$ cat src/rtl/mem_port_arbiter.sv
// Arbiter/sequencer for the unified single-ported memory shared by fetch (IF) and data (MEM).
// One access at a time, held WAIT_CYCLES cycles, completed by a one-cycle ready pulse.
module mem_port_arbiter #(
  parameter int unsigned ADDR_W      = 32,
  parameter int unsigned DATA_W      = 32,
  parameter int unsigned WAIT_CYCLES = 2
) (
  input  logic              clk,
  input  logic              rst_n,
  input  logic              if_req,
  input  logic [ADDR_W-1:0] if_addr,
  input  logic              if_flush,
  output logic [DATA_W-1:0] if_rdata,
  output logic              if_ready,
  input  logic              mem_req,
  input  logic              mem_we,
  input  logic [ADDR_W-1:0] mem_addr,
  input  logic [DATA_W-1:0] mem_wdata,
  output logic [DATA_W-1:0] mem_rdata,
  output logic              mem_ready,
  output logic              ram_en,
  output logic              ram_we,
  output logic [ADDR_W-1:0] ram_addr,
  output logic [DATA_W-1:0] ram_wdata,
  input  logic [DATA_W-1:0] ram_rdata
);

  typedef enum logic [1:0] {StIdle, StBusyIf, StBusyMem} state_e;

  localparam logic [3:0] CntLast = 4'(WAIT_CYCLES - 1);

  state_e            state_q, state_d;
  logic [3:0]        cnt_q;
  logic              drop_q;
  logic [ADDR_W-1:0] addr_q;
  logic              we_q;
  logic [DATA_W-1:0] wdata_q;
  logic [DATA_W-1:0] if_rdata_q, mem_rdata_q;
  logic              if_ready_q, mem_ready_q;

  logic grant_mem, grant_if, last;

  // A requester whose ready pulse is showing still has its stale request up; mask it.
  assign grant_mem = mem_req & ~mem_ready_q;
  assign grant_if  = ~grant_mem & if_req & ~if_ready_q;
  assign last      = (cnt_q == CntLast);

  always_ff @(posedge clk or negedge rst_n) begin
    if (!rst_n) begin
      state_q <= StIdle;
    end else begin
      state_q <= state_d;
    end
  end

  always_comb begin
    state_d = state_q;
    unique case (state_q)
      StIdle: begin
        if (grant_mem) begin
          state_d = StBusyMem;
        end else if (grant_if) begin
          state_d = StBusyIf;
        end
      end
      StBusyIf, StBusyMem: begin
        if (last) state_d = StIdle;
      end
      default: state_d = StIdle;
    endcase
  end

  always_comb begin
    ram_en = 1'b0;
    ram_we = 1'b0;
    if (state_q != StIdle) begin
      ram_en = 1'b1;
      ram_we = we_q;
    end
  end

  always_ff @(posedge clk or negedge rst_n) begin
    if (!rst_n) begin
      cnt_q       <= '0;
      drop_q      <= 1'b0;
      addr_q      <= '0;
      we_q        <= 1'b0;
      wdata_q     <= '0;
      if_rdata_q  <= '0;
      mem_rdata_q <= '0;
      if_ready_q  <= 1'b0;
      mem_ready_q <= 1'b0;
    end else begin
      if_ready_q  <= 1'b0;
      mem_ready_q <= 1'b0;
      case (state_q)
        StIdle: begin
          cnt_q <= '0;
          if (grant_mem) begin
            addr_q  <= mem_addr;
            we_q    <= mem_we;
            wdata_q <= mem_wdata;
          end else if (grant_if) begin
            addr_q <= if_addr;
            we_q   <= 1'b0;
            drop_q <= if_flush;
          end
        end
        StBusyIf: begin
          cnt_q <= cnt_q + 4'd1;
          if (last) begin
            cnt_q  <= '0;
            drop_q <= 1'b0;
            // The memory access always runs to completion; a flush only hides its result.
            if (!(drop_q | if_flush)) begin
              if_rdata_q <= ram_rdata;
              if_ready_q <= 1'b1;
            end
          end else if (if_flush) begin
            drop_q <= 1'b1;
          end
        end
        StBusyMem: begin
          cnt_q <= cnt_q + 4'd1;
          if (last) begin
            cnt_q       <= '0;
            mem_ready_q <= 1'b1;
            if (!we_q) mem_rdata_q <= ram_rdata;
          end
        end
        default: cnt_q <= '0;
      endcase
    end
  end

  assign if_rdata  = if_rdata_q;
  assign if_ready  = if_ready_q;
  assign mem_rdata = mem_rdata_q;
  assign mem_ready = mem_ready_q;
  assign ram_addr  = addr_q;
  assign ram_wdata = wdata_q;

endmodule
$ cat config.mk
export PLATFORM = asap7
export DESIGN_NAME = mem_port_arbiter
export DESIGN_NICKNAME = d
export VERILOG_FILES = /design/src/rtl/mem_port_arbiter.sv
export SDC_FILE = /design/constraint.sdc
export NUM_CORES = 1
export LEC_CHECK = 0
export BUFFER_PORTS_ARGS = -buffer_cell BUFx2_ASAP7_75t_R
export CAP_MARGIN = 40
export CORE_AREA = 1 1 15.6 15.8
export CORNER = BC
export CTS_CLUSTER_SIZE = 28
export DETAILED_ROUTE_END_ITERATION = 10
export DIE_AREA = 0 0 16.6 16.8
export MAX_ROUTING_LAYER = M5
export PLACE_DENSITY = 0.77
export SLEW_MARGIN = 20
export SYNTH_ARGS = -nofsm -noshare
export SYNTH_HDL_FRONTEND = slang
export SYNTH_SLANG_ARGS = --single-unit
$ cat constraint.sdc
# times in ps, capacitances in fF
create_clock -name clk -period 150 [get_ports clk]
set_input_delay 30 -clock clk [delete_from_list [all_inputs] [get_ports clk]]
set_output_delay 30 -clock clk [all_outputs]
set_load 1 [all_outputs]
==> metrics.md, run 1 <==
| Metric | Value |
|---|---|
| Synth Instances | between 600 and 700 |
| Vias per cell | roughly 6.4 |
| Clock Sink Count | around 140 |
| Simple-gate share of the synthesized area | 0.169 |
| Average size of a mapped cell | 0.142 um2 |
| Slew headroom | 0.818 |
| Final hold slack | roughly 3.8 ps |
| Sum of negative setup slack | -4804 ps |
| Largest buffer count on any clock path | 2 |
| Status | complete, but fails checks |
| Count leader, synth | DFFASRHQNx1 |
| Hold endpoint | if_rdata[12]$_DFFE_PN0P_ |
| Slew at the pin closest to its max-slew limit | between 50 and 60 ps |
| Worst EP required | 120 ps |
| RR Startpoint | state_q[0]$_DFFE_PN0P_ |
| Via count of the first global-routing pass | around 9000 |
| DRT Pass-1 Iters | 4 |
| Hold-critical path depth | 4 |
| Placed Cells | roughly 1200 |
| R2r endpoint | mem_rdata[16]$_DFFE_PN0P_ |
| Synth top cells by count | 138 x DFFASRHQNx1, 137 x INVx1, 98 x AO21x1, 97 x AND3x1, 36 x OA21x2 |
| Min Tclk post-route | just under 200 ps |
| VDD IR max | between 15 and 20 mV |
| XOR/XNOR Fraction of Synth Area | 0.00502 |
| Setup crit end kind | output pin |
| M3 WL post-DR | 1.72 mm |
| Nets | about 1500 |
| Die area | 279 um2 |
| Post-route ant nets | 0 |
| Slew Viols, Final | 0 |
| Iteration-0 DRC Markers | roughly 210 |
| Global-route wire length before repair | 4.79 mm |
| Num CTS Buffers | 17 |
| Post-synthesis sequential area ratio | 0.546 |
| Post-Layout Cell Count | ~1500 |
| Root Buffer Master | BUFx4 |
| Ranking of synthesized cells by area | DFFASRHQNx1 55%, AO21x1 8.9%, AND3x1 8.9%, INVx1 6.3%, OA21x2 3.8% |
| DR vias | approximately 9700 |
| # diodes | 0 |
| Setup-failing EPs final | around 270 |
| Tightest Hold Check Type | input port to register |
| Final hold vios | 0 |
| Synth Flop Type | DFFASRHQNx1 |
| Hold path start | ram_rdata[12] |
| Asr flop ratio synth | 1.00 |
| Reg clk slew, reported paths | between 10 and 15 ps |
| Horiz. Die Dim | 16.6 um |
| Row cnt | 54 |
| Largest family of logic cells by synthesized area | simple AND/OR/NAND/NOR gates |
| Compound-cell area share of the yosys netlist | 0.167 |
| Total wire length | between 3 and 4 mm |
| WL M2 | approximately 990 um |
| FF+latch count, synth | ~140 |
| Area growth from synthesis to layout | 70.5% |
| Cell taking the most area after synthesis | DFFASRHQNx1 |
| Tcrit/Tclk final | 1.32 |
| Core area | approximately 210 um2 |
| Largest net degree at the start of global routing | 33 |
| RSZ-0062 raised after global routing | true |
| Total gr overflow | 0 |
| Dpl hpwl | about 1.8 mm |
| Worst skew pair latency | about 62 ps |
| CTS tree | built |
| DR WL/cell | approximately 2.2 um |
| Starting Density | 0.452 |
| RePlAce Congestion | between 0.5 and 0.6 |
| Pwr dens | roughly 60000 nW/um2 |
| Clk_skew | between 4 and 5 ps |
| Violated checks | negative setup slack |
| Cell variety after synth | 27 |
| Worst setup path class | register to output pin |
| Share of cells above drive strength 1 | 0.554 |
| CP Max Fanout | 2 |
| DRC errors left | 0 |
| Total power | between 9 and 10 mW |
| Post-synthesis adder-cell area fraction | 0 |
| DIE HEIGHT | 16.8 um |
| Htree depth | 4 |
| R2R Setup Slk | -38 ps |
| Number of max-cap violations | 0 |
| FMAX | a little over 5000 MHz |
| PortBufs | ~270 |
| GRT Total Usage | 0.177 |
| M4 wire length | roughly 440 um |
| YS warnings | 1 |
| R2R depth | 6 |
| Critical path data arrival time | 168 ps |
| Pleak | around 95 nW |
| Crit start category | register |
| Setup slack after layout | -48.5 ps |
| Yosys top cell area share | 0.546 |
| Synthesized area | roughly 96 um2 |
| Ports | around 270 |
[layer usage]
layer	vias to the layer above	track usage	share of wire
M6	0	-	0
M5	0	0.0506	0.058
M2	5089	0.283	0.29
M1	3441	-	-
M3	1013	0.292	0.51
M7	-	-	0
M4	190	0.0380	0.13
[critical path: stages, from the launching register on]
cell and delay [ps]:
DFFASRHQNx1 45, AND2x4 20, INVx4 5, BUFx6f 11, AND2x4 13, BUFx6f 11
[power by group]
part / switching [mW] / total (mW) / internal (mW)
combinational: 2.40 / 5.80 / 3.41
clock: 0.583 / 1.47 / 0.882
sequential: 0.340 / 2.55 / 2.21
total: 3.32 / 9.82 / 6.50
[flip-flops by register name, summed over array words and instances (netlist names)]
| register | count |
|---|---|
| mem_rdata | 32 |
| ram_wdata | 32 |
| ram_addr | 32 |
| mem_ready | 1 |
| if_ready | 1 |
| we_q | 1 |
| state_q | 2 |
| drop_q | 1 |
| cnt_q | 4 |
| if_rdata | 32 |
[layout by cell type (no fill, tap or decap), types with 2 or more instances in the layout]
master,n
BUFx6f,41
BUFx12,5
TIEHIx1,138
OR3x1,3
AND2x4,6
DFFASRHQNx1,138
INVx1,132
AO32x1,2
OA21x2,36
INVx5,2
NOR2x1,2
NAND2x2,20
INVx3,4
INVx2,4
BUFx4f,4
BUFx3,285
BUFx10,16
INVx4,4
AND2x2,2
BUFx12f,14
NOR2x2,30
AO21x2,30
NAND2x1,17
BUFx2,268
XOR2x2,3
AND3x1,96
AO21x1,98
[timing repair]
item                                   CTS  global route
endpoints found under the hold margin  146             0
cloned                                  22             3
pin swaps                               27            28
gates resized for setup                230            56
setup buffers                          102            44
setup endpoints to repair              263           270
hold buffers                           136             0
[cell type report]
cell class                 instances  area (um2)
clock buffer                      22        4.53
clock inverter                     8       0.685
fill                             772        48.4
inverter                         138        6.17
multi-input combinational        353        35.9
sequential                       138        52.3
tap                              108        3.15
tie                              138        6.04
timing repair buffer             612        54.6
[cells by family after synthesis]
| logic type | Yosys count |
|---|---|
| buffers and inverters | 182 |
| AND/OR/NAND/NOR | 179 |
| AO/OA/AOI/OAI | 170 |
| flip-flops | 138 |
| XOR/XNOR | 3 |
| other | 1 |
[how the worst max path moves through the flow]
stage | cells past startpoint | from | to
finish | 5 | state_q[1]$_DFFE_PN0P_ | ram_we
global route | 5 | state_q[0]$_DFFE_PN0P_ | ram_we
CTS | 5 | state_q[0]$_DFFE_PN0P_ | ram_we
detailed placement | 6 | state_q[0]$_DFFE_PN0P_ | ram_addr[27]$_DFFE_PN0P_
global placement | 6 | state_q[0]$_DFFE_PN0P_ | ram_addr[27]$_DFFE_PN0P_
floorplan | 7 | state_q[0]$_DFFE_PN0P_ | ram_addr[14]$_DFFE_PN0P_
[metrics by stage]
stage / cell area (um2) / utilization / setup WS [ps]
2_1_floorplan: 103 / - / -21.7
3_5_place_dp: 125 / 0.590 / -19.3
6_report: 163 / 0.771 / -48.5
5_1_grt: 163 / 0.771 / -54.4
4_1_cts: 157 / 0.743 / -50.0
3_3_place_gp: 125 / 0.590 / -19.0
Note: power is estimated with default switching activity, not from simulation.
==> run 2: changes to the inputs <==
Settings changed: SKIP_CTS_REPAIR_TIMING from default to 1.
==> run 2 against run 1 <==
  * Clock-buffer cell count is the same
  * Sequential power hardly changed
  * Die area is the same
  * The flow still finishes with violations (negative setup slack)
  * First-iteration DRC count down 14%
  * Worst setup slack worse by 12 ps
  * Critical endpoint unchanged
==> metrics.md, run 2 (synthesis results as in run 1) <==
| Metric | Value |
|---|---|
| Number of max-cap violations | 0 (unchanged) |
| DR vias | 9125 (was 9733) |
| Total power | 9.01 mW (was 9.82 mW) |
| Total gr overflow | 0 (unchanged) |
| Max stage delay on crit path | 53 ps (was 45 ps) |
| Num CTS Buffers | 17 (unchanged) |
| Global-route wire length before repair | 3.61 mm (was 4.79 mm) |
| Clock Power Share | 0.162 (was 0.149) |
| RSZ-0062 raised after global routing | true (unchanged) |
| DRT Pass-1 Iters | 4 (unchanged) |
| Psw | 2.97 mW (was 3.32 mW) |
| Fillers | 880 (was 772) |
| Pleak | 87.2 nW (was 95.4 nW) |
| Commonest non-fill, non-tap cells in the layout | 268 x BUFx2, 246 x BUFx3, 138 x DFFASRHQNx1, 138 x TIEHIx1, 133 x INVx1 (was 285 x BUFx3, 268 x BUFx2, 138 x DFFASRHQNx1, 138 x TIEHIx1, 132 x INVx1) |
| Post-Layout Cell Count | 1466 (was 1517) |
| Min Tclk post-route | 210 ps (was 198 ps) |
| Sum of negative setup slack | -4657 ps (was -4804 ps) |
| Setup crit end kind | output pin (unchanged) |
| Setup-failing EPs final | 264 (was 266) |
| Worst skew pair latency | 61 ps (was 62 ps) |
| WL M2 | 928 um (was 985 um) |
| Starting Density | 0.452 (unchanged) |
| DRC errors left | 0 (unchanged) |
| Crit-path cells | AND2x4, INVx4, BUFx6f, AND2x4, BUFx6f (unchanged) |
| Most common cell after layout, fill and taps aside | BUFx2 (was BUFx3) |
| Horiz. Die Dim | 16.6 um (unchanged) |
| Core area | 212 um2 (unchanged) |
| Post-route ant nets | 0 (unchanged) |
| Worst setup path class | register to output pin (unchanged) |
| Worst EP required | 120 ps (about the same) |
| Gate power share | 0.556 (was 0.591) |
| DIE HEIGHT | 16.8 um (unchanged) |
| Clock Sink Count | 138 (unchanged) |
| Reg clk slew, reported paths | 12 ps (was 13 ps) |
| Htree depth | 4 (unchanged) |
| Slew Viols, Final | 0 (unchanged) |
| Tcrit/Tclk final | 1.40 (was 1.32) |
| PortBufs | 265 (unchanged) |
| Final hold slack | 3.42 ps (was 3.83 ps) |
| Total wire length | 2.93 mm (was 3.34 mm) |
| Clk_skew | 4.04 ps (was 4.69 ps) |
| Sw frac | 0.330 (was 0.338) |
| M3 WL post-DR | 1.48 mm (was 1.72 mm) |
| Internal | 6.04 mW (was 6.50 mW) |
| DP Worst Slack | -19.3 ps (unchanged) |
| M4 wire length | 360 um (was 440 um) |
| Crit start category | register (unchanged) |
| CTS tree | built (unchanged) |
| Largest buffer count on any clock path | 2 (unchanged) |
| Area occupied by multi-input gates | 33.4 um2 (was 35.9 um2) |
| Violated checks | negative setup slack (unchanged) |
| GRT Total Usage | 0.130 (was 0.177) |
| Nets | 1481 (was 1532) |
| Root Buffer Master | BUFx4 (unchanged) |
| Status | complete, but fails checks (unchanged) |
| Seq pwr share | 0.282 (was 0.260) |
| Critical path data arrival time | 180 ps (was 168 ps) |
| Vias per cell | 6.22 (was 6.42) |
| Ports | 266 (unchanged) |
| VDD IR max | 17.5 mV (was 18.3 mV) |
| Seq. cell area | 52.3 um2 (unchanged) |
| DR WL/cell | 2.00 um (was 2.20 um) |
| Setup slack after layout | -60.5 ps (was -48.5 ps) |
| Largest net degree at the start of global routing | 34 (was 33) |
| RePlAce Congestion | 0.584 (unchanged) |
| Via count of the first global-routing pass | 7199 (was 8969) |
| Final hold vios | 0 (unchanged) |
| Dpl hpwl | 1.82 mm (unchanged) |
| FMAX | 4750 MHz (was 5040 MHz) |
| # diodes | 0 (unchanged) |
| Crit path max-delay cell type | DFFASRHQNx1 (unchanged) |
| Tightest Hold Check Type | input port to register (unchanged) |
| Iteration-0 DRC Markers | 181 (was 211) |
| Pwr dens | 58000 nW/um2 (was 60100 nW/um2) |
| Area growth from synthesis to layout | 62.0% (was 70.5%) |
| Slew at the pin closest to its max-slew limit | 52.3 ps (was 58.3 ps) |
| Slew headroom | 0.836 (was 0.818) |
| CP Max Fanout | 5 (was 2) |
| Die area | 279 um2 (unchanged) |
| Share of cells above drive strength 1 | 0.507 (was 0.554) |
| Row cnt | 54 (unchanged) |
| Placed Cells | 1187 (unchanged) |
-- run 2: cell count changes in the layout (fill, tap and decap cells not counted), sizes merged --
cell	previous run	this run
BUF	634	583
-- run 2: area by class of cell --
type / count / share of cell area
repair buffers: 561 / 0.315
flip-flops and latches: 138 / 0.337
tie cells: 138 / 0.0389
multi-input cells: 353 / 0.215
clock buffers: 22 / 0.0292
inverters: 138 / 0.0396
well taps: 108 / 0.0203
clock inverters: 8 / 0.00442
-- run 2: routing by layer --
metal | global-route usage | vias to the layer above | share of wire
M7 | - | - | 0
M3 | 0.195 | 869 | 0.51
M6 | - | 0 | 0
M1 | - | 3339 | -
M4 | 0.0318 | 180 | 0.12
M2 | 0.221 | 4737 | 0.32
M5 | 0.0459 | 0 | 0.055
-- run 2: final timing paths --
check | start | end | slack, ps | cells after the start
min reg2reg | ram_addr[20]$_DFFE_PN0P_ | ram_addr[20]$_DFFE_PN0P_ | 48 | 2
min | ram_rdata[19] | if_rdata[19]$_DFFE_PN0P_ | 3 | 4
max reg2reg | state_q[0]$_DFFE_PN0P_ | if_rdata[21]$_DFFE_PN0P_ | -35 | 6
min in group asynchronous | rst_n | ram_addr[15]$_DFFE_PN0P_ | 12 | 4
max in group asynchronous | rst_n | cnt_q[3]$_DFF_PN0_ | 108 | 4
max | state_q[0]$_DFFE_PN0P_ | ram_we | -60 | 5
-- run 2: power groups by stage --
stage / Combinational, mW / Clock (mW) / Sequential [mW]
detailed placement: 3.52 / 0 / 2.59
CTS: 3.53 / 1.46 / 2.57
finish: 5.01 / 1.46 / 2.54
global route: 5.18 / 1.51 / 2.56
global placement: 3.48 / 0 / 2.58
floorplan: 2.59 / 0 / 2.56
-- run 2: per-stage QoR --
step / cell area, um2 / util
final: 155 / 0.733
after global placement: 125 / 0.590
after detailed placement: 125 / 0.590
after floorplan: 103 / -
after CTS: 130 / 0.615
after global routing: 155 / 0.733
-- run 2: critical path: cells and delay by family, from the launching register on --
| kind | cells | cell delay (ps) |
|---|---|---|
| buf+inv | 3 | 28 |
| simple gates | 2 | 37 |
| flops | 1 | 53 |
